$ cat config.mk
export PLATFORM = ihp-sg13g2
export DESIGN_NAME = uart_tx_drain_flat
export DESIGN_NICKNAME = d
export VERILOG_FILES = /design/src/rtl/uart_tx_drain_if.sv /design/src/rtl/uart_tx_drain.sv /design/src/flat_wrapper.sv
export SDC_FILE = /design/constraint.sdc
export NUM_CORES = 1
export LEC_CHECK = 0
export ABC_AREA = 1
export BUFFER_PORTS_ARGS = -buffer_cell sg13g2_buf_2
export CORE_ASPECT_RATIO = 1.4
export CORE_UTILIZATION = 58
export DETAILED_ROUTE_END_ITERATION = 10
export GPL_TIMING_DRIVEN = 0
export HOLD_SLACK_MARGIN = 0.15
export PLACE_DENSITY_LB_ADDON = 0.12
export SLEW_MARGIN = 40
export SYNTH_ARGS = -nofsm -noshare
export SYNTH_HDL_FRONTEND = slang
export SYNTH_SLANG_ARGS = --single-unit
$ cat constraint.sdc
create_clock -name clk -period 2.7 [get_ports clk]
set_input_delay 0.27 -clock clk [delete_from_list [all_inputs] [get_ports clk]]
set_output_delay 0.27 -clock clk [all_outputs]
set_load 0.01 [all_outputs]
$ cat src/rtl/uart_tx_drain_if.sv
// FIFO read-side handshake between the byte FIFO and the serial drain.
// master: the drain, which consumes the head byte and issues pops; slave: the FIFO.
interface uart_tx_drain_if;
    logic [7:0] i_fifo_data;
    logic       i_fifo_empty;
    logic       o_fifo_rd_en;

    modport master (
        input  i_fifo_data,
        input  i_fifo_empty,
        output o_fifo_rd_en
    );

    modport slave (
        output i_fifo_data,
        output i_fifo_empty,
        input  o_fifo_rd_en
    );
endinterface

$ cat src/rtl/uart_tx_drain.sv
// 8N1 serial transmitter that pops one byte per frame from a first-word-fall-through FIFO.
// The bit period (i_div + 1 cycles) is captured at frame start and held for the whole frame.
//
// state | meaning
// ------+---------------------------------------------------------------
// IDLE  | line high, waiting for i_en with a non-empty FIFO; pops here only
// START | start bit, line low for D+1 cycles
// DATA  | 8 data bits LSB first, D+1 cycles each, idx_q selects the bit
// STOP  | stop bit, line high for D+1 cycles, o_done in its last cycle
module uart_tx_drain #(
    parameter int DIV_W = 16
) (
    input  logic               clk,
    input  logic               rst_n,
    input  logic               i_en,
    input  logic [DIV_W-1:0]   i_div,
    uart_tx_drain_if.master    fifo,
    output logic               o_txd,
    output logic               o_busy,
    output logic               o_done
);

    typedef enum logic [1:0] {
        IDLE  = 2'd0,
        START = 2'd1,
        DATA  = 2'd2,
        STOP  = 2'd3
    } state_t;

    localparam logic [DIV_W-1:0] CNT_ONE = {{(DIV_W-1){1'b0}}, 1'b1};

    state_t           state_q, state_n;
    logic [DIV_W-1:0] cnt_q, cnt_n;
    logic [DIV_W-1:0] div_q, div_n;
    logic [7:0]       shift_q, shift_n;
    logic [2:0]       idx_q, idx_n;
    logic             txd_q, txd_n;
    logic             busy_q, busy_n;
    logic             done_q, done_n;
    logic             launch;
    logic             bit_end;

    assign launch  = (state_q == IDLE) && i_en && !fifo.i_fifo_empty;
    assign bit_end = (cnt_q == '0);

    // The FSM uses the ungated launch; only the pop strobe is held off during reset.
    assign fifo.o_fifo_rd_en = launch && rst_n;

    always_ff @(posedge clk or negedge rst_n) begin
        if (!rst_n) begin
            state_q <= IDLE;
            cnt_q   <= '0;
            div_q   <= '0;
            shift_q <= '0;
            idx_q   <= '0;
            txd_q   <= 1'b1;
            busy_q  <= 1'b0;
            done_q  <= 1'b0;
        end else begin
            state_q <= state_n;
            cnt_q   <= cnt_n;
            div_q   <= div_n;
            shift_q <= shift_n;
            idx_q   <= idx_n;
            txd_q   <= txd_n;
            busy_q  <= busy_n;
            done_q  <= done_n;
        end
    end

    always_comb begin
        state_n = state_q;
        cnt_n   = cnt_q;
        div_n   = div_q;
        shift_n = shift_q;
        idx_n   = idx_q;

        case (state_q)
            IDLE: begin
                if (launch) begin
                    state_n = START;
                    shift_n = fifo.i_fifo_data;
                    div_n   = i_div;
                    cnt_n   = i_div;
                    idx_n   = '0;
                end
            end
            START: begin
                if (bit_end) begin
                    state_n = DATA;
                    cnt_n   = div_q;
                end else begin
                    cnt_n = cnt_q - CNT_ONE;
                end
            end
            DATA: begin
                if (bit_end) begin
                    cnt_n   = div_q;
                    shift_n = {1'b0, shift_q[7:1]};
                    if (idx_q == 3'd7) begin
                        state_n = STOP;
                    end else begin
                        idx_n = idx_q + 3'd1;
                    end
                end else begin
                    cnt_n = cnt_q - CNT_ONE;
                end
            end
            STOP: begin
                if (bit_end) begin
                    state_n = IDLE;
                end else begin
                    cnt_n = cnt_q - CNT_ONE;
                end
            end
            default: begin
                state_n = IDLE;
            end
        endcase
    end

    // Outputs are decoded from the next state so that the flops present them in the
    // same cycle the FSM occupies that state.
    always_comb begin
        busy_n = (state_n != IDLE);
        done_n = (state_n == STOP) && (cnt_n == '0);
        case (state_n)
            START:   txd_n = 1'b0;
            DATA:    txd_n = shift_n[0];
            default: txd_n = 1'b1;
        endcase
    end

    assign o_txd  = txd_q;
    assign o_busy = busy_q;
    assign o_done = done_q;

endmodule

$ cat src/flat_wrapper.sv
// flat-port wrapper written by rule: the top's interface ports become plain ports
module uart_tx_drain_flat 
#(
    parameter int DIV_W = 16
)
  (clk, rst_n, i_en, i_div, o_txd, o_busy, o_done, fifo_i_fifo_data, fifo_i_fifo_empty, fifo_o_fifo_rd_en);
  uart_tx_drain_if fifo_i ();
  input  logic clk;
  input  logic rst_n;
  input  logic i_en;
  input  logic [DIV_W-1:0] i_div;
  output logic o_txd;
  output logic o_busy;
  output logic o_done;
  input wire logic [$bits(fifo_i.i_fifo_data)-1:0] fifo_i_fifo_data;
  input wire logic [$bits(fifo_i.i_fifo_empty)-1:0] fifo_i_fifo_empty;
  output wire logic [$bits(fifo_i.o_fifo_rd_en)-1:0] fifo_o_fifo_rd_en;
  assign fifo_i.i_fifo_data = fifo_i_fifo_data;
  assign fifo_i.i_fifo_empty = fifo_i_fifo_empty;
  assign fifo_o_fifo_rd_en = fifo_i.o_fifo_rd_en;
  uart_tx_drain #(.DIV_W(DIV_W)) u_core (.clk(clk), .rst_n(rst_n), .i_en(i_en), .i_div(i_div), .fifo(fifo_i), .o_txd(o_txd), .o_busy(o_busy), .o_done(o_done));
endmodule
After elaboration in Yosys (flattened, before gate mapping). Index checks and enable logic that the tools add are counted.

Output and inout bits: 4. Bits in registers: 48. Input port bits: 28.

Reductions and logical operators: 14. Add/sub/neg operators: 2. Multiplexer cells: 18. Equal/unequal tests: 10.

Operators with widths (number): 16-bit 2-to-1 mux (3); 16-bit case mux with 3 select lines (1); 16-bit logical NOT (2); 8-bit 2-to-1 mux (2); 8-bit case mux with 2 select lines (1); 16-bit by 1-bit subtractor with 16-bit output, second input constant (1); 2-bit 2-to-1 mux (5); 3-bit 2-to-1 mux (3); 2-bit == test, second input constant (4); 2-bit case mux with 4 select lines (1); 3-bit case mux with 2 select lines (1); 2-bit by 1-bit == test with 1-bit output, second input constant (2); 1-bit logical AND (4); 2-bit by 1-bit != test with 1-bit output, second input constant (2); 4-bit AND reduction (1); 2-bit nonzero test (2); 3-bit by 1-bit adder with 3-bit output, second input constant (1); 3-bit == test, second input constant (1); 3-bit AND reduction (1); 2-bit logical NOT (1); 2-bit != test, second input constant (1); 1-bit case mux with 2 select lines (1); 2-bit AND reduction (1); 2-bit OR reduction (1); 1-bit logical NOT (1).

Longest topological paths before layout. Gate-level depths: netlist (run 1).

Depth in word-level cells: 7. Mapped depth: 16. Gate-level depth less buffers: 16.

Least setup slack after synthesis (run 1). No wires, ideal clock.

Path type: flip-flop to flip-flop. Start point: register u_core.cnt_q[0]. End point: register u_core.done_q, in the netlist u_core.o_done. Buffers on the path: 1. Arrival time: 1.807 ns. Path slack: 0.773 ns. Stages on the path, launching flop included: 17. Period minus slack after synthesis: 1.927 ns. Setup time: 0.120 ns. Data required time: 2.580 ns. Path through: dfrbpq_1 -> nor2_2 -> nand4_1 -> nor3_2 -> nand4_1 -> nor3_2 -> nand3_1 -> nor3_2 -> nor2_2 -> buf_4 -> nand2_2 -> nand2_1 -> nor2_1 -> nand2_1 -> nor2_1 -> nand2_1 -> nor2_1.

Longest elaborated chain between the ends: 5. Elaborated cells on any way between the ends: 13. Those cells by class: 1 x add/sub; 1 x eq/ne; 8 x mux; 3 x reduce/logical.

RTL lines: from (decl) (RTL line uart_tx_drain.sv:33) `logic [DIV_W-1:0] cnt_q, cnt_n;`; from (signal assigned) (RTL line uart_tx_drain.sv:61) `cnt_q <= cnt_n;`; 16-bit by 1-bit subtractor with 16-bit output or 16-bit logical NOT (tied branches); 16-bit 2-to-1 mux, or another cell as far along (RTL line uart_tx_drain.sv:89, uart_tx_drain.sv:97); 16-bit case mux with 3 select lines or 2-bit case mux with 4 select lines (tied branches) (RTL line uart_tx_drain.sv:78) `case (state_q)`; 16-bit logical NOT or 2-bit == test (tied branches) (RTL line uart_tx_drain.sv:126) `done_n = (state_n == STOP) && (cnt_n == '0);`; 1-bit logical AND (*) (RTL line uart_tx_drain.sv:126); net u_core.done_n (RTL line uart_tx_drain.sv:39) `logic done_q, done_n;`; to (signal assigned) (RTL line uart_tx_drain.sv:67) `done_q <= done_n;`; to (decl) (RTL line uart_tx_drain.sv:39).

Mark *: on every way through the listed nets, which the timed path passes. The rest lies on a longest branch. A chain may end at the register's enable or synchronous reset.

Final worst setup path (run 1).
Start point: register u_core.cnt_q[0]. End point: register u_core.txd_q, in the netlist u_core.o_txd.

Longest elaborated chain between the ends: 5. Elaborated cells on any way between the ends: 10. Those cells by class: 2 x eq/ne; 7 x mux; 1 x reduce/logical.

RTL lines: 16-bit logical NOT (*) (RTL line uart_tx_drain.sv:44) `assign bit_end = (cnt_q == '0);`; 2-bit 2-to-1 mux (on tied branches) (RTL line uart_tx_drain.sv:110, uart_tx_drain.sv:89, uart_tx_drain.sv:97); 2-bit case mux with 4 select lines (*) (RTL line uart_tx_drain.sv:78); net u_core.state_n[0] (RTL line uart_tx_drain.sv:32) `state_t state_q, state_n;`; 2-bit == test or 2-bit by 1-bit == test with 1-bit output (tied branches) (RTL line uart_tx_drain.sv:127) `case (state_n)`; 1-bit case mux with 2 select lines (*) (RTL line uart_tx_drain.sv:127); to (signal assigned) (RTL line uart_tx_drain.sv:65) `txd_q <= txd_n;`; to (decl) (RTL line uart_tx_drain.sv:37) `logic txd_q, txd_n;`.

Mark *: on every way through the listed nets, which the timed path passes. The rest lies on a longest branch. The select of a mux whose other input is x is not followed.

==> flow_summary.json, run 1 <==
{
  "slowest_stage": "dfrbpq_1",
  "busiest_layer": "Metal2",
  "clkTransAtPathRegs_ps": 50,
  "port_buffers": 31,
  "dieArea_sq_um": 15700,
  "synthesis.nets": 347,
  "powerDensity_nw_per_um2": 474,
  "routed_via_density": 6.01,
  "fin_crit_sh": 0.904,
  "period_minus_slack_ps": 2440,
  "drv_fanout": 0,
  "start_kind": "flop",
  "clk_latency_ps": 230,
  "cp-end-kind": "flop",
  "drive_above_1_share": 0.163,
  "yosys.cell_types.count": 27,
  "finalHoldViolCount": 0,
  "hold_class": "in -> reg",
  "die-width_um": 111,
  "route.final.wire_length_mm": 8.96,
  "ys_warn_count": 1,
  "wl_metal4_um": 548,
  "wire_per_inst_um": 23.1,
  "ys_ff_latch": 48,
  "routed-wl-metal3_mm": 3.53,
  "grt_pass1_vias": 2244,
  "core_region_area_sq_um": 7690,
  "setup_tns_ps": 0,
  "finalSetupViolCount": 0,
  "globalplace.congestion": 0.486,
  "cts-resized-gates": 0,
  "relSlewSlack": 0.889,
  "ir_worst_vdd_mv": 6.12,
  "grt.overflow.total": 0,
  "finalWorstSetupSlack_ps": 258,
  "crit_required_ps": 2810,
  "crit_buf_inv": 6,
  "numCtsBuffers": 9,
  "row_count": 27,
  "grtUsagemetal3": 0.111,
  "grtUsageTotal": 0.0814,
  "syn_avg_cell_area_sq_um": 14.7,
  "drt_first_iter_violations": 176,
  "root_buffer": "buf_4",
  "cp_cell_sequence": "nor2_2 > nand4_1 > buf_4 > nor3_2 > nand4_1 > buf_2 > nor3_2 > nand3_1 > nor3_2 > buf_1 > buf_2 > buf_1 > nor2_1 > nor3_2 > inv_1 > nor2_1 > a21oi_1",
  "skew_ps": 5.72,
  "tap_cells": 0,
  "maxCapViolCount": 0,
  "grt_pass1_wl_mm": 13.9,
  "ff2ff_path_depth": 17,
  "postRouteAntennaNets": 0,
  "drv_slew": 0,
  "ios": 32,
  "start_util": 0.610,
  "fin_nets": 417,
  "p_leak_uw": 0.169,
  "route.detailed.drc": 0,
  "fmax_mhz": 410,
  "slowest_delay_ps": 220,
  "worst_path_most_repeated_cell": "nor3_2",
  "worstPathMaxFanout": 8,
  "ys_seq_area_frac": 0.501,
  "dp_slack_ps": -47.1,
  "clock-sinks": 48,
  "arrival_ps": 2550,
  "tightest_slew_ps": 279,
  "outcome": "finished clean",
  "dr.pass1.iters": 4,
  "area_delta_synth_final_pct": 13.3,
  "crit_cells": 17,
  "die_h_um": 141,
  "final_common_cell": "nand2_1",
  "htreeDepth": 3,
  "use_metal2": 0.231,
  "grt_use_metal4": 0,
  "antenna_found_initial": 0,
  "syn_area_sq_um": 4690,
  "num_vias": 2325,
  "hold_depth": 3,
  "final_cell_mix": "nand2_1 (75), dfrbpq_1 (48), inv_1 (46)",
  "path_class": "reg -> reg",
  "grt_setup_unrepaired": "false",
  "grt_max_degree": 9,
  "place_hpwl_mm": 6.83,
  "syn_inst": 319,
  "cts_buffer_depth": 2,
  "antenna_cells": 0,
  "wirelength_metal2_mm": 4.88,
  "cts_tree": "done",
  "cp_top_family": "simple AND/OR/NAND/NOR gates"
}
==> stage by stage <==
stage	hold slack [ps]	power, uW	util	instance area (sq um)	instances
after CTS	194	2510	0.684	5260	380
after detailed placement	286	2240	0.665	5110	369
after floorplan	262	2040	-	4690	319
final	201	2520	0.691	5320	387
after global placement	291	2200	0.647	4980	350
after global routing	190	2670	0.691	5320	387
==> where the power goes <==
part	switching [uW]	internal, uW	total [uW]
logic	402	323	725
registers	125	1400	1520
clock network	154	123	276
==> Yosys cell counts <==
master     n  share of area
nand2_1   75           0.12
dfrbpq_1  48           0.50
inv_1     46          0.053
nor2_1    28          0.043
nand3_1   26          0.050
a22oi_1   16          0.037
mux2_1    10          0.039
o21ai_1    9          0.017
a21oi_1    7          0.014
buf_1      7          0.011
nand2b_1   6          0.012
xnor2_1    6          0.019
nor2_2     5          0.012
nor2b_1    5         0.0097
nor2b_2    5          0.014
nor3_2     5          0.017
nand2_2    3         0.0070
a21o_1     2         0.0054
nand4_1    2         0.0046
and3_1     1         0.0027
buf_2      1         0.0019
buf_4      1         0.0031
inv_2      1         0.0015
nand3b_1   1         0.0027
nor3_1     1         0.0019
nor4_1     1         0.0023
xor2_1     1         0.0031
==> path summary, 6_finish.rpt <==
check,startpoint,to,slack (ps)
min in group asynchronous,rst_n,u_core.cnt_q[9],380
worst min-delay path,fifo_i_fifo_data[7],u_core.shift_q[7],200
worst min register to register,u_core.idx_q[2],u_core.idx_q[2],290
max in group asynchronous,rst_n,u_core.shift_q[1],1820
worst max register to register,u_core.cnt_q[0],u_core.o_txd,260
worst max-delay path,u_core.cnt_q[0],u_core.o_txd,260
==> registers in the layout, summed over array words and instances (netlist names) <==
name,flops
u_core.div_q,16
u_core.shift_q,8
u_core.o_busy,1
u_core.state_q,2
u_core.o_done,1
u_core.o_txd,1
u_core.cnt_q,16
u_core.idx_q,3
==> layer usage <==
layer | part of all wire | up-vias
Metal1 | - | 1195
Metal2 | 0.54 | 1058
Metal3 | 0.39 | 72
Metal4 | 0.061 | 0
Metal5 | 0 | -
==> cells by family (layout without fill, tap and decap cells) <==
family,after synthesis,in the layout,synth area share
and+or+nand+nor,164,164,0.295
buffers and inverters,56,124,0.0707
muxes,10,10,0.0387
xor gates and xnor gates,7,7,0.0216
DFF,48,48,0.501
AOI/OAI and AO/OA,34,34,0.0733
==> final cells by class <==
type | count | area [sq um]
inverters | 47 | 258
repair buffers | 59 | 494
plain buffers | 9 | 74.4
clock buffers | 9 | 131
flip-flops and latches | 48 | 2350
fillers | 409 | 2370
multi-input cells | 215 | 2010
==> worst register-to-register path, stage delays in order, from the launching register on <==
cell and delay, ps:
dfrbpq_1 220, nor2_2 120, nand4_1 150, buf_4 120, nor3_2 150, nand4_1 160
buf_2 110, nor3_2 80, nand3_1 190, nor3_2 180, buf_1 150, buf_2 110
buf_1 170, nor2_1 80, nor3_2 120, inv_1 60, nor2_1 90, a21oi_1 50
==> timing repair <==
| action | in CTS | in global routing |
|---|---|---|
| setup buffers | 2 | 7 |
| hold buffers | 0 | 0 |
| setup endpoints to repair | 1 | 11 |
| hold endpoints to repair | 0 | 0 |
| pin swaps | 1 | 3 |
No activity file was read; power rests on OpenSTA's default activity.
==> inputs of run 2 (changes only) <==
CTS_CLUSTER_SIZE = 4   (was default)
clock period = 2.58 ns   (was 2.7 ns; I/O delays follow)
==> flow_summary.json, run 2 (synthesized netlist as in run 1, its figures left out) <==
{
  "outcome": "finished clean",
  "tap_cells": 0,
  "place_hpwl_mm": 6.83,
  "area_delta_synth_final_pct": 13.8,
  "htreeDepth": 3,
  "clk_latency_ps": 230,
  "start_util": 0.610,
  "core_region_area_sq_um": 7690,
  "ff2ff_path_depth": 17,
  "clkTransAtPathRegs_ps": 50,
  "drt_first_iter_violations": 157,
  "antenna_cells": 0,
  "crit_required_ps": 2690,
  "r2r-start": "u_core.cnt_q[0]",
  "grtUsageTotal": 0.0818,
  "min_from": "fifo_i_fifo_data[7]",
  "maxCapViolCount": 0,
  "tightest_slew_ps": 290,
  "drive_above_1_share": 0.161,
  "numCtsBuffers": 9,
  "r2r_end": "u_core.o_done",
  "cp-end-kind": "flop",
  "fillerInstances": 404,
  "arrival_ps": 2510,
  "hold_path_end": "u_core.shift_q[7]",
  "finalSetupViolCount": 0,
  "fin_nets": 421,
  "route.final.wire_length_mm": 9.05,
  "hold_buffers": 0,
  "route.detailed.drc": 0,
  "cts_tree": "done",
  "placed_cells": 369,
  "crit_buf_inv": 3,
  "grt_max_degree": 9,
  "path_class": "reg -> reg",
  "routed_via_density": 5.99,
  "largest_registers": "u_core.cnt_q (16), u_core.div_q (16), u_core.shift_q (8)",
  "powerDensity_nw_per_um2": 493,
  "fin_crit_sh": 0.932,
  "root_buffer": "buf_4",
  "cp_top_family": "simple AND/OR/NAND/NOR gates",
  "port_buffers": 31,
  "grt_pass1_wl_mm": 14.0,
  "final_area_sq_um": 5340,
  "grt_pass1_vias": 2255,
  "die-width_um": 111,
  "fin_cells": 391,
  "seq_area_sq_um": 2350,
  "drv_slew": 0,
  "cts_buffer_depth": 2,
  "ios": 32,
  "period_minus_slack_ps": 2400,
  "crit_cells": 17,
  "finalHoldViolCount": 0,
  "wire_per_inst_um": 23.1,
  "holdWs_ps": 192,
  "fmax_mhz": 416,
  "antenna_found_initial": 0,
  "start_kind": "flop",
  "hold_depth": 3,
  "place_area_sq_um": 5110,
  "ir_worst_vdd_mv": 6.38,
  "dieArea_sq_um": 15700,
  "slowest_stage": "dfrbpq_1",
  "postRouteAntennaNets": 0,
  "cp_cell_sequence": "nor2_2 > nand4_1 > nor3_2 > nand4_1 > buf_2 > nor3_2 > nand3_1 > nor3_2 > nor2_2 > buf_4 > buf_1 > nand2_1 > nor2b_1 > nand2_1 > nor2_1 > nand2_1 > nor2_1",
  "grt.overflow.total": 0,
  "globalplace.congestion": 0.486,
  "slowest_delay_ps": 220,
  "final_cell_mix": "nand2_1 (75), dfrbpq_1 (48), inv_1 (46)",
  "relSlewSlack": 0.884,
  "skew_ps": 5.02,
  "multi_input_area_sq_um": 2010,
  "num_vias": 2341,
  "clock-sinks": 48,
  "dr.pass1.iters": 4,
  "row_count": 27,
  "die_h_um": 141,
  "final_common_cell": "nand2_1",
  "drv_fanout": 0,
  "p_leak_uw": 0.168,
  "ff2ff_setup_slack_ps": 180,
  "worstPathMaxFanout": 8,
  "hold_class": "in -> reg"
}
-- run 2: routing by layer --
layer,GRT usage,vias to the layer above,share of wire,wire [um]
Metal1,-,1206,-,-
Metal2,0.232,1048,0.54,4850
Metal3,0.111,87,0.39,3520
Metal4,0,0,0.075,678
Metal5,0,-,0,0
-- run 2: worst max path at each step --
stage                                from             to  slack (ps)
final                     u_core.cnt_q[0]  u_core.o_done         180
after global routing      u_core.cnt_q[0]  u_core.o_done         -30
after detailed placement  u_core.cnt_q[0]  u_core.o_done        -170
after CTS                 u_core.cnt_q[0]  u_core.o_done          60
after floorplan           u_core.cnt_q[0]  u_core.o_done         650
after global placement    u_core.cnt_q[0]  u_core.o_done          50
-- run 2: metrics by stage --
stage / total power (uW) / setup slack (ps) / TNS (ps) / util
after detailed placement: 2340 / -167 / -176 / 0.665
after global placement: 2300 / 51.9 / 0 / 0.647
after global routing: 2790 / -33.2 / -33.2 / 0.695
final: 2640 / 176 / 0 / 0.695
after CTS: 2630 / 62.2 / 0 / 0.685
after floorplan: 2140 / 653 / 0 / -
-- run 2: final cells by class --
cell class,instances,area share
Inverter,47,0.0482
Multi-Input combinational cell,215,0.376
Buffer,9,0.0139
Clock buffer,9,0.0245
Timing Repair Buffer,63,0.0968
Sequential cell,48,0.440
-- run 2: worst register-to-register path: cells and delay by family (launching register included) --
kind | cells | stage delay (ps)
flip-flops | 1 | 220
AND/OR/NAND/NOR | 14 | 1690
buffers and inverters | 3 | 380
-- run 2: repair_timing --
item,in CTS,in global routing
gates resized for setup,0,1
pin swaps,2,5
setup endpoints to repair,3,12
setup buffers,3,10
-- run 2: power breakdown --
group          switching, uW  internal, uW
Sequential               130          1460
Combinational            421           336
Clock                    158           128
==> inputs of run 3 (changes only) <==
CTS_BUF_LIST = sg13g2_buf_16   (was default)
==> flow_summary.json, run 3 (synthesized netlist as in run 1, its figures left out) <==
{
  "slowest_delay_ps": 210,
  "routed-wl-metal3_mm": 3.61,
  "dieArea_sq_um": 15700,
  "ff2ff_path_depth": 17,
  "ir_worst_vdd_mv": 9.37,
  "drv_fanout": 0,
  "final_cell_mix": "nand2_1 (75), dfrbpq_1 (48), inv_1 (46)",
  "hold_class": "in -> reg",
  "internal_power_uw": 2310,
  "fin_crit_sh": 0.935,
  "grtUsageTotal": 0.0839,
  "wl_metal4_um": 615,
  "cp-endpoint": "u_core.o_done",
  "p_leak_uw": 0.161,
  "pwr-share-clk": 0.235,
  "area_delta_synth_final_pct": 19.6,
  "drive_above_1_share": 0.162,
  "clkTransAtPathRegs_ps": 20,
  "cts_buffer_depth": 2,
  "place_hpwl_mm": 6.83,
  "globalplace.congestion": 0.486,
  "cp-end-kind": "flop",
  "postRouteAntennaNets": 0,
  "seq_area_sq_um": 2350,
  "drt_first_iter_violations": 117,
  "utilization": 0.730,
  "crit_required_ps": 2610,
  "switchingPower_uw": 778,
  "finalSetupViolCount": 0,
  "finalHoldViolCount": 0,
  "die-width_um": 111,
  "fin_nets": 420,
  "tap_cells": 0,
  "path_class": "reg -> reg",
  "skew_ps": 2.36,
  "num_vias": 2364,
  "root_buffer": "buf_16",
  "startpoint": "u_core.cnt_q[0]",
  "period_minus_slack_ps": 2410,
  "crit_cells": 17,
  "maxCapViolCount": 0,
  "start_util": 0.610,
  "grt_pass1_vias": 2264,
  "dr.pass1.iters": 4,
  "row_count": 27,
  "power_frac_comb": 0.247,
  "multi_input_area_sq_um": 2010,
  "cp_top_family": "simple AND/OR/NAND/NOR gates",
  "r2r_end": "u_core.o_done",
  "wire_per_inst_um": 23.4,
  "r2r-start": "u_core.cnt_q[0]",
  "powerDensity_nw_per_um2": 550,
  "route.detailed.drc": 0,
  "drv_slew": 0,
  "largest_registers": "u_core.cnt_q (16), u_core.div_q (16), u_core.shift_q (8)",
  "wirelength_metal2_mm": 4.89,
  "relSlewSlack": 0.880,
  "core_region_area_sq_um": 7690,
  "die_h_um": 141,
  "antenna_cells": 0,
  "fmax_mhz": 414,
  "worstPathMaxFanout": 8,
  "clock-sinks": 48,
  "grt_pass1_wl_mm": 14.2,
  "setup_tns_ps": 0,
  "seqPwrFrac": 0.518,
  "start_kind": "flop",
  "hold_buffers": 0,
  "fillerInstances": 379,
  "outcome": "finished clean",
  "grt_max_degree": 9,
  "slowest_stage": "dfrbpq_1",
  "crit_buf_inv": 3,
  "htreeDepth": 3,
  "arrival_ps": 2450,
  "tightest_slew_ps": 300,
  "route.final.wire_length_mm": 9.11,
  "grt.overflow.total": 0,
  "routed_via_density": 6.06,
  "holdWs_ps": 265,
  "cp_cell_sequence": "nor2_2 > nand4_1 > nor3_2 > nand4_1 > buf_2 > nor3_2 > nand3_1 > nor3_2 > nor2_2 > buf_4 > buf_1 > nand2_1 > nor2b_2 > nand2_1 > nor2_1 > nand2_1 > nor2_1",
  "port_buffers": 31,
  "antenna_found_initial": 0,
  "final_common_cell": "nand2_1",
  "switching_share": 0.252,
  "clk_latency_ps": 160,
  "cts_tree": "done",
  "ff2ff_setup_slack_ps": 170,
  "numCtsBuffers": 9,
  "ios": 32
}
[run 3: power by group through the flow]
stage                     clock network [uW]  registers, uW  logic, uW
after floorplan                            0           1570        565
after global placement                     0           1600        703
after detailed placement                   0           1600        741
after CTS                                729           1600        752
after global routing                     758           1620        859
final                                    725           1600        762
[run 3: routing by layer]
layer / track usage / vias to the layer above / share of wire
Metal1: - / 1208 / -
Metal2: 0.233 / 1066 / 0.54
Metal3: 0.118 / 90 / 0.40
Metal4: 0 / 0 / 0.067
Metal5: 0 / - / 0
[run 3: what timing repair did]
action                     in CTS  in global routing
gates resized for setup         0                  1
pin swaps                       3                  4
setup buffers                   4                  8
setup endpoints to repair       3                  3
[run 3: worst min path at each step]
| stage | from | to | slack [ps] | cells after the start |
|---|---|---|---|---|
| floorplan | u_core.idx_q[2] | u_core.idx_q[2] | 260 | 2 |
| global placement | u_core.idx_q[2] | u_core.idx_q[2] | 290 | 2 |
| detailed placement | u_core.idx_q[2] | u_core.idx_q[2] | 290 | 2 |
| CTS | fifo_i_fifo_data[7] | u_core.shift_q[7] | 250 | 3 |
| global route | fifo_i_fifo_data[7] | u_core.shift_q[7] | 270 | 3 |
| finish | fifo_i_fifo_data[7] | u_core.shift_q[7] | 270 | 3 |
[run 3: final cells by class]
| class | instances | area share |
|---|---|---|
| plain buffers | 9 | 0.0133 |
| multi-input cells | 215 | 0.358 |
| clock buffers | 9 | 0.0727 |
| repair buffers | 62 | 0.0909 |
| flip-flops and latches | 48 | 0.419 |
| inverters | 47 | 0.0459 |
[run 3: per-stage QoR]
| step | area, sq um | cells | power [uW] | setup WS (ps) |
|---|---|---|---|---|
| 5_1_grt | 5610 | 390 | 3240 | -24.6 |
| 3_3_place_gp | 4980 | 350 | 2300 | 51.9 |
| 4_1_cts | 5550 | 382 | 3080 | 66.3 |
| 2_1_floorplan | 4690 | 319 | 2140 | 653 |
| 3_5_place_dp | 5110 | 369 | 2340 | -167 |
| 6_report | 5610 | 390 | 3090 | 167 |
[run 3: worst min-delay path, stage by stage]
cell and delay, ps:
buf_2 60, nand2_1 40, o21ai_1 40
